`config.mk`:
```
export PLATFORM = ihp-sg13g2
export DESIGN_NAME = wb_write_arbiter
export DESIGN_NICKNAME = d
export VERILOG_FILES = /design/src/rtl/wb_write_arbiter.sv
export SDC_FILE = /design/constraint.sdc
export NUM_CORES = 1
export LEC_CHECK = 0
export BUFFER_PORTS_ARGS = -buffer_cell sg13g2_buf_2
export CAP_MARGIN = 15
export CORE_ASPECT_RATIO = 1.1
export CORE_MARGIN = 17
export CORE_UTILIZATION = 30
export CTS_CLUSTER_SIZE = 5
export DETAILED_ROUTE_END_ITERATION = 6
export SYNTH_ARGS = -nofsm -noshare
export SYNTH_HDL_FRONTEND = slang
export SYNTH_SLANG_ARGS = --single-unit
export TNS_END_PERCENT = 20
```
`constraint.sdc`:
```
create_clock -name i_clk -period 2.9 [get_ports i_clk]
set_clock_uncertainty 0.2 [all_clocks]
set_input_delay 0.435 -clock i_clk [delete_from_list [all_inputs] [get_ports i_clk]]
set_output_delay 0.435 -clock i_clk [all_outputs]
set_load 0.05 [all_outputs]
```
`src/rtl/wb_write_arbiter.sv`:
```
// Writeback arbiter: shares the register file's two write ports among
// N_REQ result producers. Up to two results are granted per cycle in
// round-robin order, never two to the same nonzero physical register.
// Winners are registered onto the write ports and mirrored as wakeup tags.
//
// Handshake: a requester holds valid/addr/data stable until it sees
// ready; a result is accepted in the cycle where valid && ready are both
// high. Ready is a combinational function of the valid inputs and the
// round-robin pointer, and is forced low while reset is asserted.
module wb_write_arbiter #(
  parameter int N_REQ   = 4,   // 2..8 requesters
  parameter int P_REG_W = 7,   // physical register tag width (p_reg)
  parameter int WORD_W  = 32   // result data width (word)
) (
  input  logic                i_clk,
  input  logic                i_rst,
  input  logic                i_req_valid  [0:N_REQ-1],
  input  logic [P_REG_W-1:0]  i_req_addr   [0:N_REQ-1],
  input  logic [WORD_W-1:0]   i_req_data   [0:N_REQ-1],
  output logic                o_req_ready  [0:N_REQ-1],
  output logic                o_w_en       [0:1],
  output logic [P_REG_W-1:0]  o_w_addr     [0:1],
  output logic [WORD_W-1:0]   o_w_data     [0:1],
  output logic                o_wake_valid [0:1],
  output logic [P_REG_W-1:0]  o_wake_tag   [0:1],
  output logic [31:0]         o_stall_cnt
);

  localparam int PTR_W = $clog2(N_REQ);
  localparam int CNT_W = $clog2(N_REQ + 1);

  logic [PTR_W-1:0]   rr_ptr;
  logic [PTR_W-1:0]   rr_next;
  logic [31:0]        stall_cnt;

  logic               g0_hit, g1_hit;
  logic [P_REG_W-1:0] g0_addr, g1_addr;
  logic [WORD_W-1:0]  g0_data, g1_data;
  logic [CNT_W-1:0]   valid_cnt, grant_cnt;

  int                 scan_idx;
  int                 next_idx;
  logic [PTR_W-1:0]   sel;
  logic [PTR_W-1:0]   last_sel;

  // Round-robin scan: first valid wins slot 0, next non-colliding valid wins slot 1.
  always_comb begin
    for (int i = 0; i < N_REQ; i++) o_req_ready[i] = 1'b0;
    g0_hit    = 1'b0;
    g1_hit    = 1'b0;
    g0_addr   = '0;
    g1_addr   = '0;
    g0_data   = '0;
    g1_data   = '0;
    valid_cnt = '0;
    scan_idx  = 0;
    next_idx  = 0;
    sel       = '0;
    last_sel  = rr_ptr;
    for (int k = 0; k < N_REQ; k++) begin
      scan_idx = int'(rr_ptr) + k;
      if (scan_idx >= N_REQ) scan_idx = scan_idx - N_REQ;
      sel = PTR_W'(scan_idx);
      if (!i_rst && i_req_valid[sel]) begin
        valid_cnt = valid_cnt + CNT_W'(1);
        if (!g0_hit) begin
          g0_hit           = 1'b1;
          g0_addr          = i_req_addr[sel];
          g0_data          = i_req_data[sel];
          o_req_ready[sel] = 1'b1;
          last_sel         = sel;
        end else if (!g1_hit &&
                     ((i_req_addr[sel] != g0_addr) || (i_req_addr[sel] == '0))) begin
          // Address 0 is hardwired zero, so two writes to it cannot collide.
          g1_hit           = 1'b1;
          g1_addr          = i_req_addr[sel];
          g1_data          = i_req_data[sel];
          o_req_ready[sel] = 1'b1;
          last_sel         = sel;
        end
      end
    end
    grant_cnt = CNT_W'(g0_hit) + CNT_W'(g1_hit);
    next_idx  = int'(last_sel) + 1;
    if (next_idx >= N_REQ) next_idx = 0;
    rr_next   = PTR_W'(next_idx);
  end

  // Register the winners onto the write ports, advance the pointer, count stalls.
  always_ff @(posedge i_clk) begin
    if (i_rst) begin
      rr_ptr    <= '0;
      stall_cnt <= '0;
      for (int s = 0; s < 2; s++) begin
        o_w_en[s]   <= 1'b0;
        o_w_addr[s] <= '0;
        o_w_data[s] <= '0;
      end
    end else begin
      // A write to register 0 consumes the port but never enables it.
      o_w_en[0] <= g0_hit && (g0_addr != '0);
      o_w_en[1] <= g1_hit && (g1_addr != '0);
      if (g0_hit) begin
        o_w_addr[0] <= g0_addr;
        o_w_data[0] <= g0_data;
      end
      if (g1_hit) begin
        o_w_addr[1] <= g1_addr;
        o_w_data[1] <= g1_data;
      end
      if (g0_hit || g1_hit) rr_ptr <= rr_next;
      if ((valid_cnt > grant_cnt) && (stall_cnt != 32'hFFFF_FFFF))
        stall_cnt <= stall_cnt + 32'd1;
    end
  end

  // Wakeup tags mirror the registered write ports.
  always_comb begin
    for (int s = 0; s < 2; s++) begin
      o_wake_valid[s] = o_w_en[s];
      o_wake_tag[s]   = o_w_addr[s];
    end
  end

  assign o_stall_cnt = stall_cnt;

endmodule

```
==> results of run 1 <==
metrics by stage:
step	util, %	area [µm²]	hold WS (ns)
finish	40.5	29800	0.130
global route	40.5	29800	0.153
CTS	39.9	29300	0.132
detailed placement	35.8	26300	0.123
global placement	35.8	26300	0.122
floorplan	-	23100	0.228
cells in the mapped netlist (all sizes together):
master,instances
mux2,281
buf,210
o21ai,177
a21oi,120
dfrbpq,114
nor2,109
nand2,91
a22oi,82
nor2b,47
inv,43
mux4,36
nand2b,26
or3,24
a221oi,23
nand3,23
and2,19
nand4,19
nor4,16
nor3,10
a21o,8
or2,7
xnor2,7
nand3b,6
and3,5
and4,4
or4,1
tiehi,1
power groups by stage:
stage | logic, W | clock network [W] | registers, W
2_1_floorplan | 0.00511 | 0 | 0.00393
3_3_place_gp | 0.00800 | 0 | 0.00323
3_5_place_dp | 0.00813 | 0 | 0.00323
4_1_cts | 0.00852 | 0.00332 | 0.00323
5_1_grt | 0.00947 | 0.00340 | 0.00327
6_report | 0.00888 | 0.00329 | 0.00321
layout make-up:
| class | count | area, µm² | share of cell area [%] |
|---|---|---|---|
| Clock inverter | 14 | 76.2 | 0.255 |
| Inverter | 43 | 234 | 0.785 |
| Sequential cell | 114 | 5590 | 18.7 |
| Timing Repair Buffer | 669 | 6500 | 21.8 |
| Multi-Input combinational cell | 1141 | 14400 | 48.2 |
| Clock buffer | 49 | 2220 | 7.45 |
| Tie cell | 114 | 827 | 2.77 |
routing by layer:
layer | part of all wire, % | vias up | routed length, µm | track usage [%]
Metal5 | 0.15 | - | 97 | 0
Metal4 | 7.4 | 13 | 4910 | 1.20
Metal3 | 39 | 581 | 26000 | 12.6
Metal2 | 53 | 6220 | 35300 | 22.6
Metal1 | - | 6700 | - | -
sequential cells by signal, summed over array words and instances (netlist names):
| signal | flops |
|---|---|
| o_w_data | 64 |
| o_w_en | 2 |
| o_stall_cnt | 32 |
| rr_ptr | 2 |
| o_w_addr | 14 |
worst max-delay path, delay by kind of cell, from the launching register on:
family	cells	cell delay [ns]
multiplexers	2	0.37
buffers and inverters	4	0.42
AO/OA/AOI/OAI	4	0.52
AND/OR/NAND/NOR	3	0.40
flip-flops	1	0.25
XOR/XNOR	1	0.14
how the worst max path moves through the flow:
stage                         from              to  slack [ns]  cells past startpoint
finish                   rr_ptr[0]  o_req_ready[0]       -0.13                     14
global route             rr_ptr[1]  o_req_ready[0]       -0.31                     14
CTS                      rr_ptr[0]  o_req_ready[0]       -0.08                     15
detailed placement           i_rst    o_w_data[12]       -0.10                     17
global placement             i_rst       o_w_en[0]       -0.09                     16
floorplan           i_req_addr[11]  o_req_ready[0]        0.01                     15
kinds of logic after synthesis:
logic type | after synthesis | synth area share (%)
xor gates and xnor gates | 7 | 0.455
and+or+nand+nor | 407 | 16.2
AOI/OAI and AO/OA | 410 | 18.1
buffers and inverters | 253 | 11.1
muxes | 317 | 29.0
other | 1 | 0.0325
DFF | 114 | 25.0
what timing repair did:
action                                  CTS  global route
setup buffers                            51            33
resized for setup                        53            64
pin swaps                                31            22
endpoints found under the setup margin   13            65
==> results.py, run 1 <==
metrics = {
    "run_status": {
        "status": "finished with violations",
        "violations": "fanout limit, setup timing",
    },
    "cts": {
        "htree_num_levels": 5,
        "cts-root-buf": "buf_16",
        "cts_tree": "done",
        "hold_buffers": 0,
        "clock_latency_ns": 0.29,
        "clk_pin_slew_worst_paths_ns": 0.02,
        "clock_path_buffers": 3,
        "cts_buffers": 49,
        "clock-sinks": 114,
    },
    "synthesis": {
        "ys_seq_area_share_pct": 25.0,
        "synth.avg_cell_area_um2": 14.8,
        "ys_warn_count": 1,
        "syn_area_mm2": 0.0223,
        "netlist_top_cells_area": "dfrbpq_1, mux2_1, o21ai_1",
        "yosysTopAreaCellShare_pct": 25.0,
        "synth_cell_type_count": 38,
        "synth-seq-cells": 114,
        "synth_cells": 1509,
        "synth_top_cell_by_area": "dfrbpq_1",
    },
    "grt": {
        "track_usage_pct": 8.84,
        "overflow": 0,
        "antenna_found_initial": 0,
        "grt_pass1_vias": 13600,
        "grt_pass1_wl_um": 97700,
        "grt_max_degree": 17,
    },
    "power": {
        "leakage_nw": 2950,
        "sw_frac_of_total_pct": 38.4,
        "p_int_w": 0.00947,
        "combPwrFrac_pct": 57.7,
        "p_total_w": 0.0154,
        "pwr-share-clk_pct": 21.4,
        "switchingPower_w": 0.00591,
        "max-vdd-ir-drop_v": 0.00826,
        "power-per-cell-area_mw_per_mm2": 516,
        "p_seq_share_pct": 20.9,
    },
    "route": {
        "drc": 0,
        "vias": 13500,
        "drt_iter0_markers": 1077,
        "ant_nets": 0,
        "viasPerCell": 6.30,
        "wire_per_inst_um": 30.9,
        "first_pass_iters": 5,
        "routed_wl_um": 66300,
    },
    "hold_path": {
        "whs_endpoint": "o_w_data[31]",
        "whs_path_depth": 2,
        "hp-class": "reg2reg",
        "hp-start": "o_w_data[31]",
    },
    "floorplanning": {
        "die_h_um": 320,
        "start_util_pct": 30.3,
        "coreArea_mm2": 0.0736,
        "die_w_um": 294,
        "die_area_mm2": 0.0941,
        "rows": 75,
        "tap_cells": 0,
        "pin_count": 294,
    },
    "place": {
        "dp.cells": 2011,
        "port_buffers": 293,
        "gp_congestion": 0.563,
        "post-dp-hpwl_um": 53300,
        "pre_cts_slack_ns": -0.101,
    },
    "sta": {
        "drv_fanout": 1,
        "final_max_slew_viol_count": 0,
        "fmax_mhz": 330,
        "layout_min_cycle_time_ns": 3.03,
        "fin_tns_setup_ns": -0.468,
        "period_share_pct": 105,
        "max_slew.worst_pin.slew_ns": 0.584,
        "setup_viol": 4,
        "worst_slack_ns": -0.132,
        "max_slew_margin_pct": 76.7,
        "hold_viol": 0,
        "rsz0062_at_grt": "yes",
    },
    "layout": {
        "final_cell_mix": "buf_2, mux2_1, buf_1, o21ai_1, tiehi",
        "finalNetCount": 2294,
        "nFillCells": 4618,
        "diodes": 0,
        "drive_above_1_share_pct": 23.1,
        "area_delta_synth_final_pct": 33.6,
        "final_common_cell": "buf_2",
        "fin_cells": 2144,
    },
    "setup_path": {
        "slowest_delay_ns": 0.25,
        "endpoint_kind": "output port",
        "cp.required_ns": 2.27,
        "crit_fanout": 6,
        "r2r_start": "rr_ptr[0]",
        "cp_common_cell": "buf_2",
        "r2r-end": "o_w_en[1]",
        "ff2ff_setup_slack_ns": 0.01,
        "cp_slowest_cell": "dfrbpq_2",
        "cp-start-kind": "flip-flop",
        "path_cells": "mux2_1 -> a22oi_1 -> buf_2 -> buf_2 -> and3_1 -> a221oi_1 -> buf_1 -> xnor2_1 -> nor4_2 -> a21o_1 -> or3_1 -> o21ai_1 -> mux2_2 -> buf_8",
        "r2r_cells": 23,
        "cp_data_arrival_time_ns": 2.40,
        "setup.worst_path.class": "reg2out",
    },
    "job": {
        "cap_violations": 0,
    },
}
(Power assumes the default switching activity.)
==> inputs of run 2 (changes only) <==
==> constraint.sdc (replaced) <==
create_clock -name i_clk -period 3.9 [get_ports i_clk]
set_clock_uncertainty 0.2 [all_clocks]
set_input_delay 0.585 -clock i_clk [delete_from_list [all_inputs] [get_ports i_clk]]
set_output_delay 0.585 -clock i_clk [all_outputs]
set_load 0.05 [all_outputs]
==> run 2 against run 1 <==
Effect of this change:
- the run ends with fanout limit unresolved
- power fell by 32%
- largest power group unchanged
- largest cell class unchanged
- count of clock-buffer cells in the layout did not move
- sequential share of layout area rose by 1.7 points
- setup slack improved by 0.36 ns
- final area fell by 8.5%
- sequential power fell by 25%
- non-clock buffer count fell by 183
- flip-flop and latch count did not move
- first-iteration DRC count fell by 31%
- critical endpoint is now o_req_ready[1]
==> results.py, run 2 (synthesis results as in run 1) <==
metrics = {
    "run_status": {
        "status": "finished with violations",
        "violations": "fanout limit",
    },
    "sta": {
        "drv_fanout": 1,
        "fin_tns_setup_ns": 0,
        "hold_viol": 0,
        "max_slew_margin_pct": 79.1,
        "rsz0062_at_grt": "no",
        "hold_ws_ns": 0.121,
        "setup_viol": 0,
        "max_slew.worst_pin.slew_ns": 0.523,
        "layout_min_cycle_time_ns": 3.67,
        "final_max_slew_viol_count": 0,
        "period_share_pct": 94.2,
        "fmax_mhz": 272,
    },
    "floorplanning": {
        "die_h_um": 320,
        "coreArea_mm2": 0.0736,
        "tap_cells": 0,
        "die_w_um": 294,
        "die_area_mm2": 0.0941,
        "rows": 75,
        "start_util_pct": 30.3,
        "pin_count": 294,
    },
    "power": {
        "combPwrFrac_pct": 53.4,
        "sw_frac_of_total_pct": 39.8,
        "leakage_nw": 3060,
        "power-per-cell-area_mw_per_mm2": 381,
        "pwr-share-clk_pct": 23.5,
        "p_int_w": 0.00627,
        "max-vdd-ir-drop_v": 0.00482,
        "switchingPower_w": 0.00414,
        "p_seq_share_pct": 23.0,
    },
    "layout": {
        "stdcell_area_mm2": 0.0273,
        "final_common_cell": "buf_2",
        "diodes": 0,
        "regMostFlops": "o_w_data",
        "final_cell_mix": "buf_2, mux2_1, buf_1, o21ai_1, a21oi_1",
        "finalNetCount": 2111,
        "area_delta_synth_final_pct": 22.3,
        "largest_reg_flops": 64,
        "drive_above_1_share_pct": 19.1,
    },
    "place": {
        "post-dp-hpwl_um": 52200,
        "placed_area_mm2": 0.0249,
        "port_buffers": 293,
        "gp_congestion": 0.556,
    },
    "setup_path": {
        "setup.worst_path.class": "reg2out",
        "endpoint_kind": "output port",
        "crit_fanout": 8,
        "cp-start-kind": "flip-flop",
        "cp_data_arrival_time_ns": 2.89,
        "cp.required_ns": 3.12,
    },
    "route": {
        "vias": 12700,
        "first_pass_iters": 5,
        "routed_wl_um": 62900,
        "drt_iter0_markers": 738,
        "wire_per_inst_um": 32.1,
        "drc": 0,
        "ant_nets": 0,
        "viasPerCell": 6.49,
    },
    "grt": {
        "track_usage_pct": 8.36,
        "grt_pass1_vias": 12400,
        "overflow": 0,
        "grt_pass1_wl_um": 92300,
        "grt_max_degree": 17,
        "antenna_found_initial": 0,
    },
    "cts": {
        "clock_path_buffers": 3,
        "cts_tree": "done",
        "clk_pin_slew_worst_paths_ns": 0.02,
        "clock-sinks": 114,
        "cts_buffers": 49,
        "htree_num_levels": 5,
        "clock_latency_ns": 0.29,
        "cts-root-buf": "buf_16",
    },
    "hold_path": {
        "hp-class": "reg2reg",
    },
    "job": {
        "cap_violations": 0,
    },
}
## run 2: cell count changes in the layout (fill, tap and decap cells not counted), moves of 9 or more
cell / change
buf_8: -35
buf_2: -38
buf_16: -9
buf_4: -12
buf_1: -89
## run 2: critical path: stages, from the launching register on
cell and delay, ns:
dfrbpq_1 0.30, buf_8 0.15, buf_1 0.19, buf_1 0.23, mux4_1 0.27, nand2b_1 0.12, nand3_1 0.09, a221oi_1 0.16
o21ai_1 0.12, a221oi_1 0.16, a21o_1 0.20, or3_1 0.20, a21oi_1 0.13, mux2_1 0.14, buf_2 0.14
## run 2: worst paths after layout
kind	start	end	slack [ns]	cells after the start
hold / removal	o_w_addr[12]	o_w_addr[12]	0.12	2
hold reg to reg	o_w_addr[12]	o_w_addr[12]	0.12	2
setup reg to reg	rr_ptr[1]	o_w_data[13]	0.46	17
setup / recovery	rr_ptr[1]	o_req_ready[1]	0.23	14
## run 2: cell type report
| type | instances | area, µm² |
|---|---|---|
| fillers | 4739 | 46300 |
| clock inverters | 14 | 76.2 |
| inverters | 43 | 234 |
| tie cells | 114 | 827 |
| flip-flops and latches | 114 | 5580 |
| repair buffers | 486 | 4100 |
| clock buffers | 49 | 2220 |
| multi-input cells | 1141 | 14300 |
## run 2: per-stage QoR
stage | power, W | utilization [%] | cells | setup slack [ns]
floorplan | 0.00672 | - | 1622 | 0.714
global placement | 0.00784 | 33.9 | 1894 | 0.361
detailed placement | 0.00791 | 33.9 | 1894 | 0.335
CTS | 0.0104 | 37.0 | 1957 | 0.132
global route | 0.0109 | 37.1 | 1961 | 0.000509
finish | 0.0104 | 37.1 | 1961 | 0.225
## run 2: timing repair
item,in CTS,in global routing
hold endpoints to repair,0,0
gates resized for setup,0,7
hold buffers,0,0
setup buffers,0,4
setup endpoints to repair,0,4
## run 2: metal layers
metal   up-vias  wire length, µm  track usage, %
Metal1     6325                -               -
Metal5        -               60               0
Metal3      480            25900            12.5
Metal2     5917            33800            21.5
Metal4        9             3120           0.273
## run 2: power groups by stage
stage               Combinational, W  Clock (W)  Sequential [W]
floorplan                    0.00380          0         0.00292
CTS                          0.00553    0.00248         0.00241
global placement             0.00543          0         0.00241
global route                 0.00596    0.00255         0.00244
detailed placement           0.00550          0         0.00241
finish                       0.00556    0.00245         0.00240
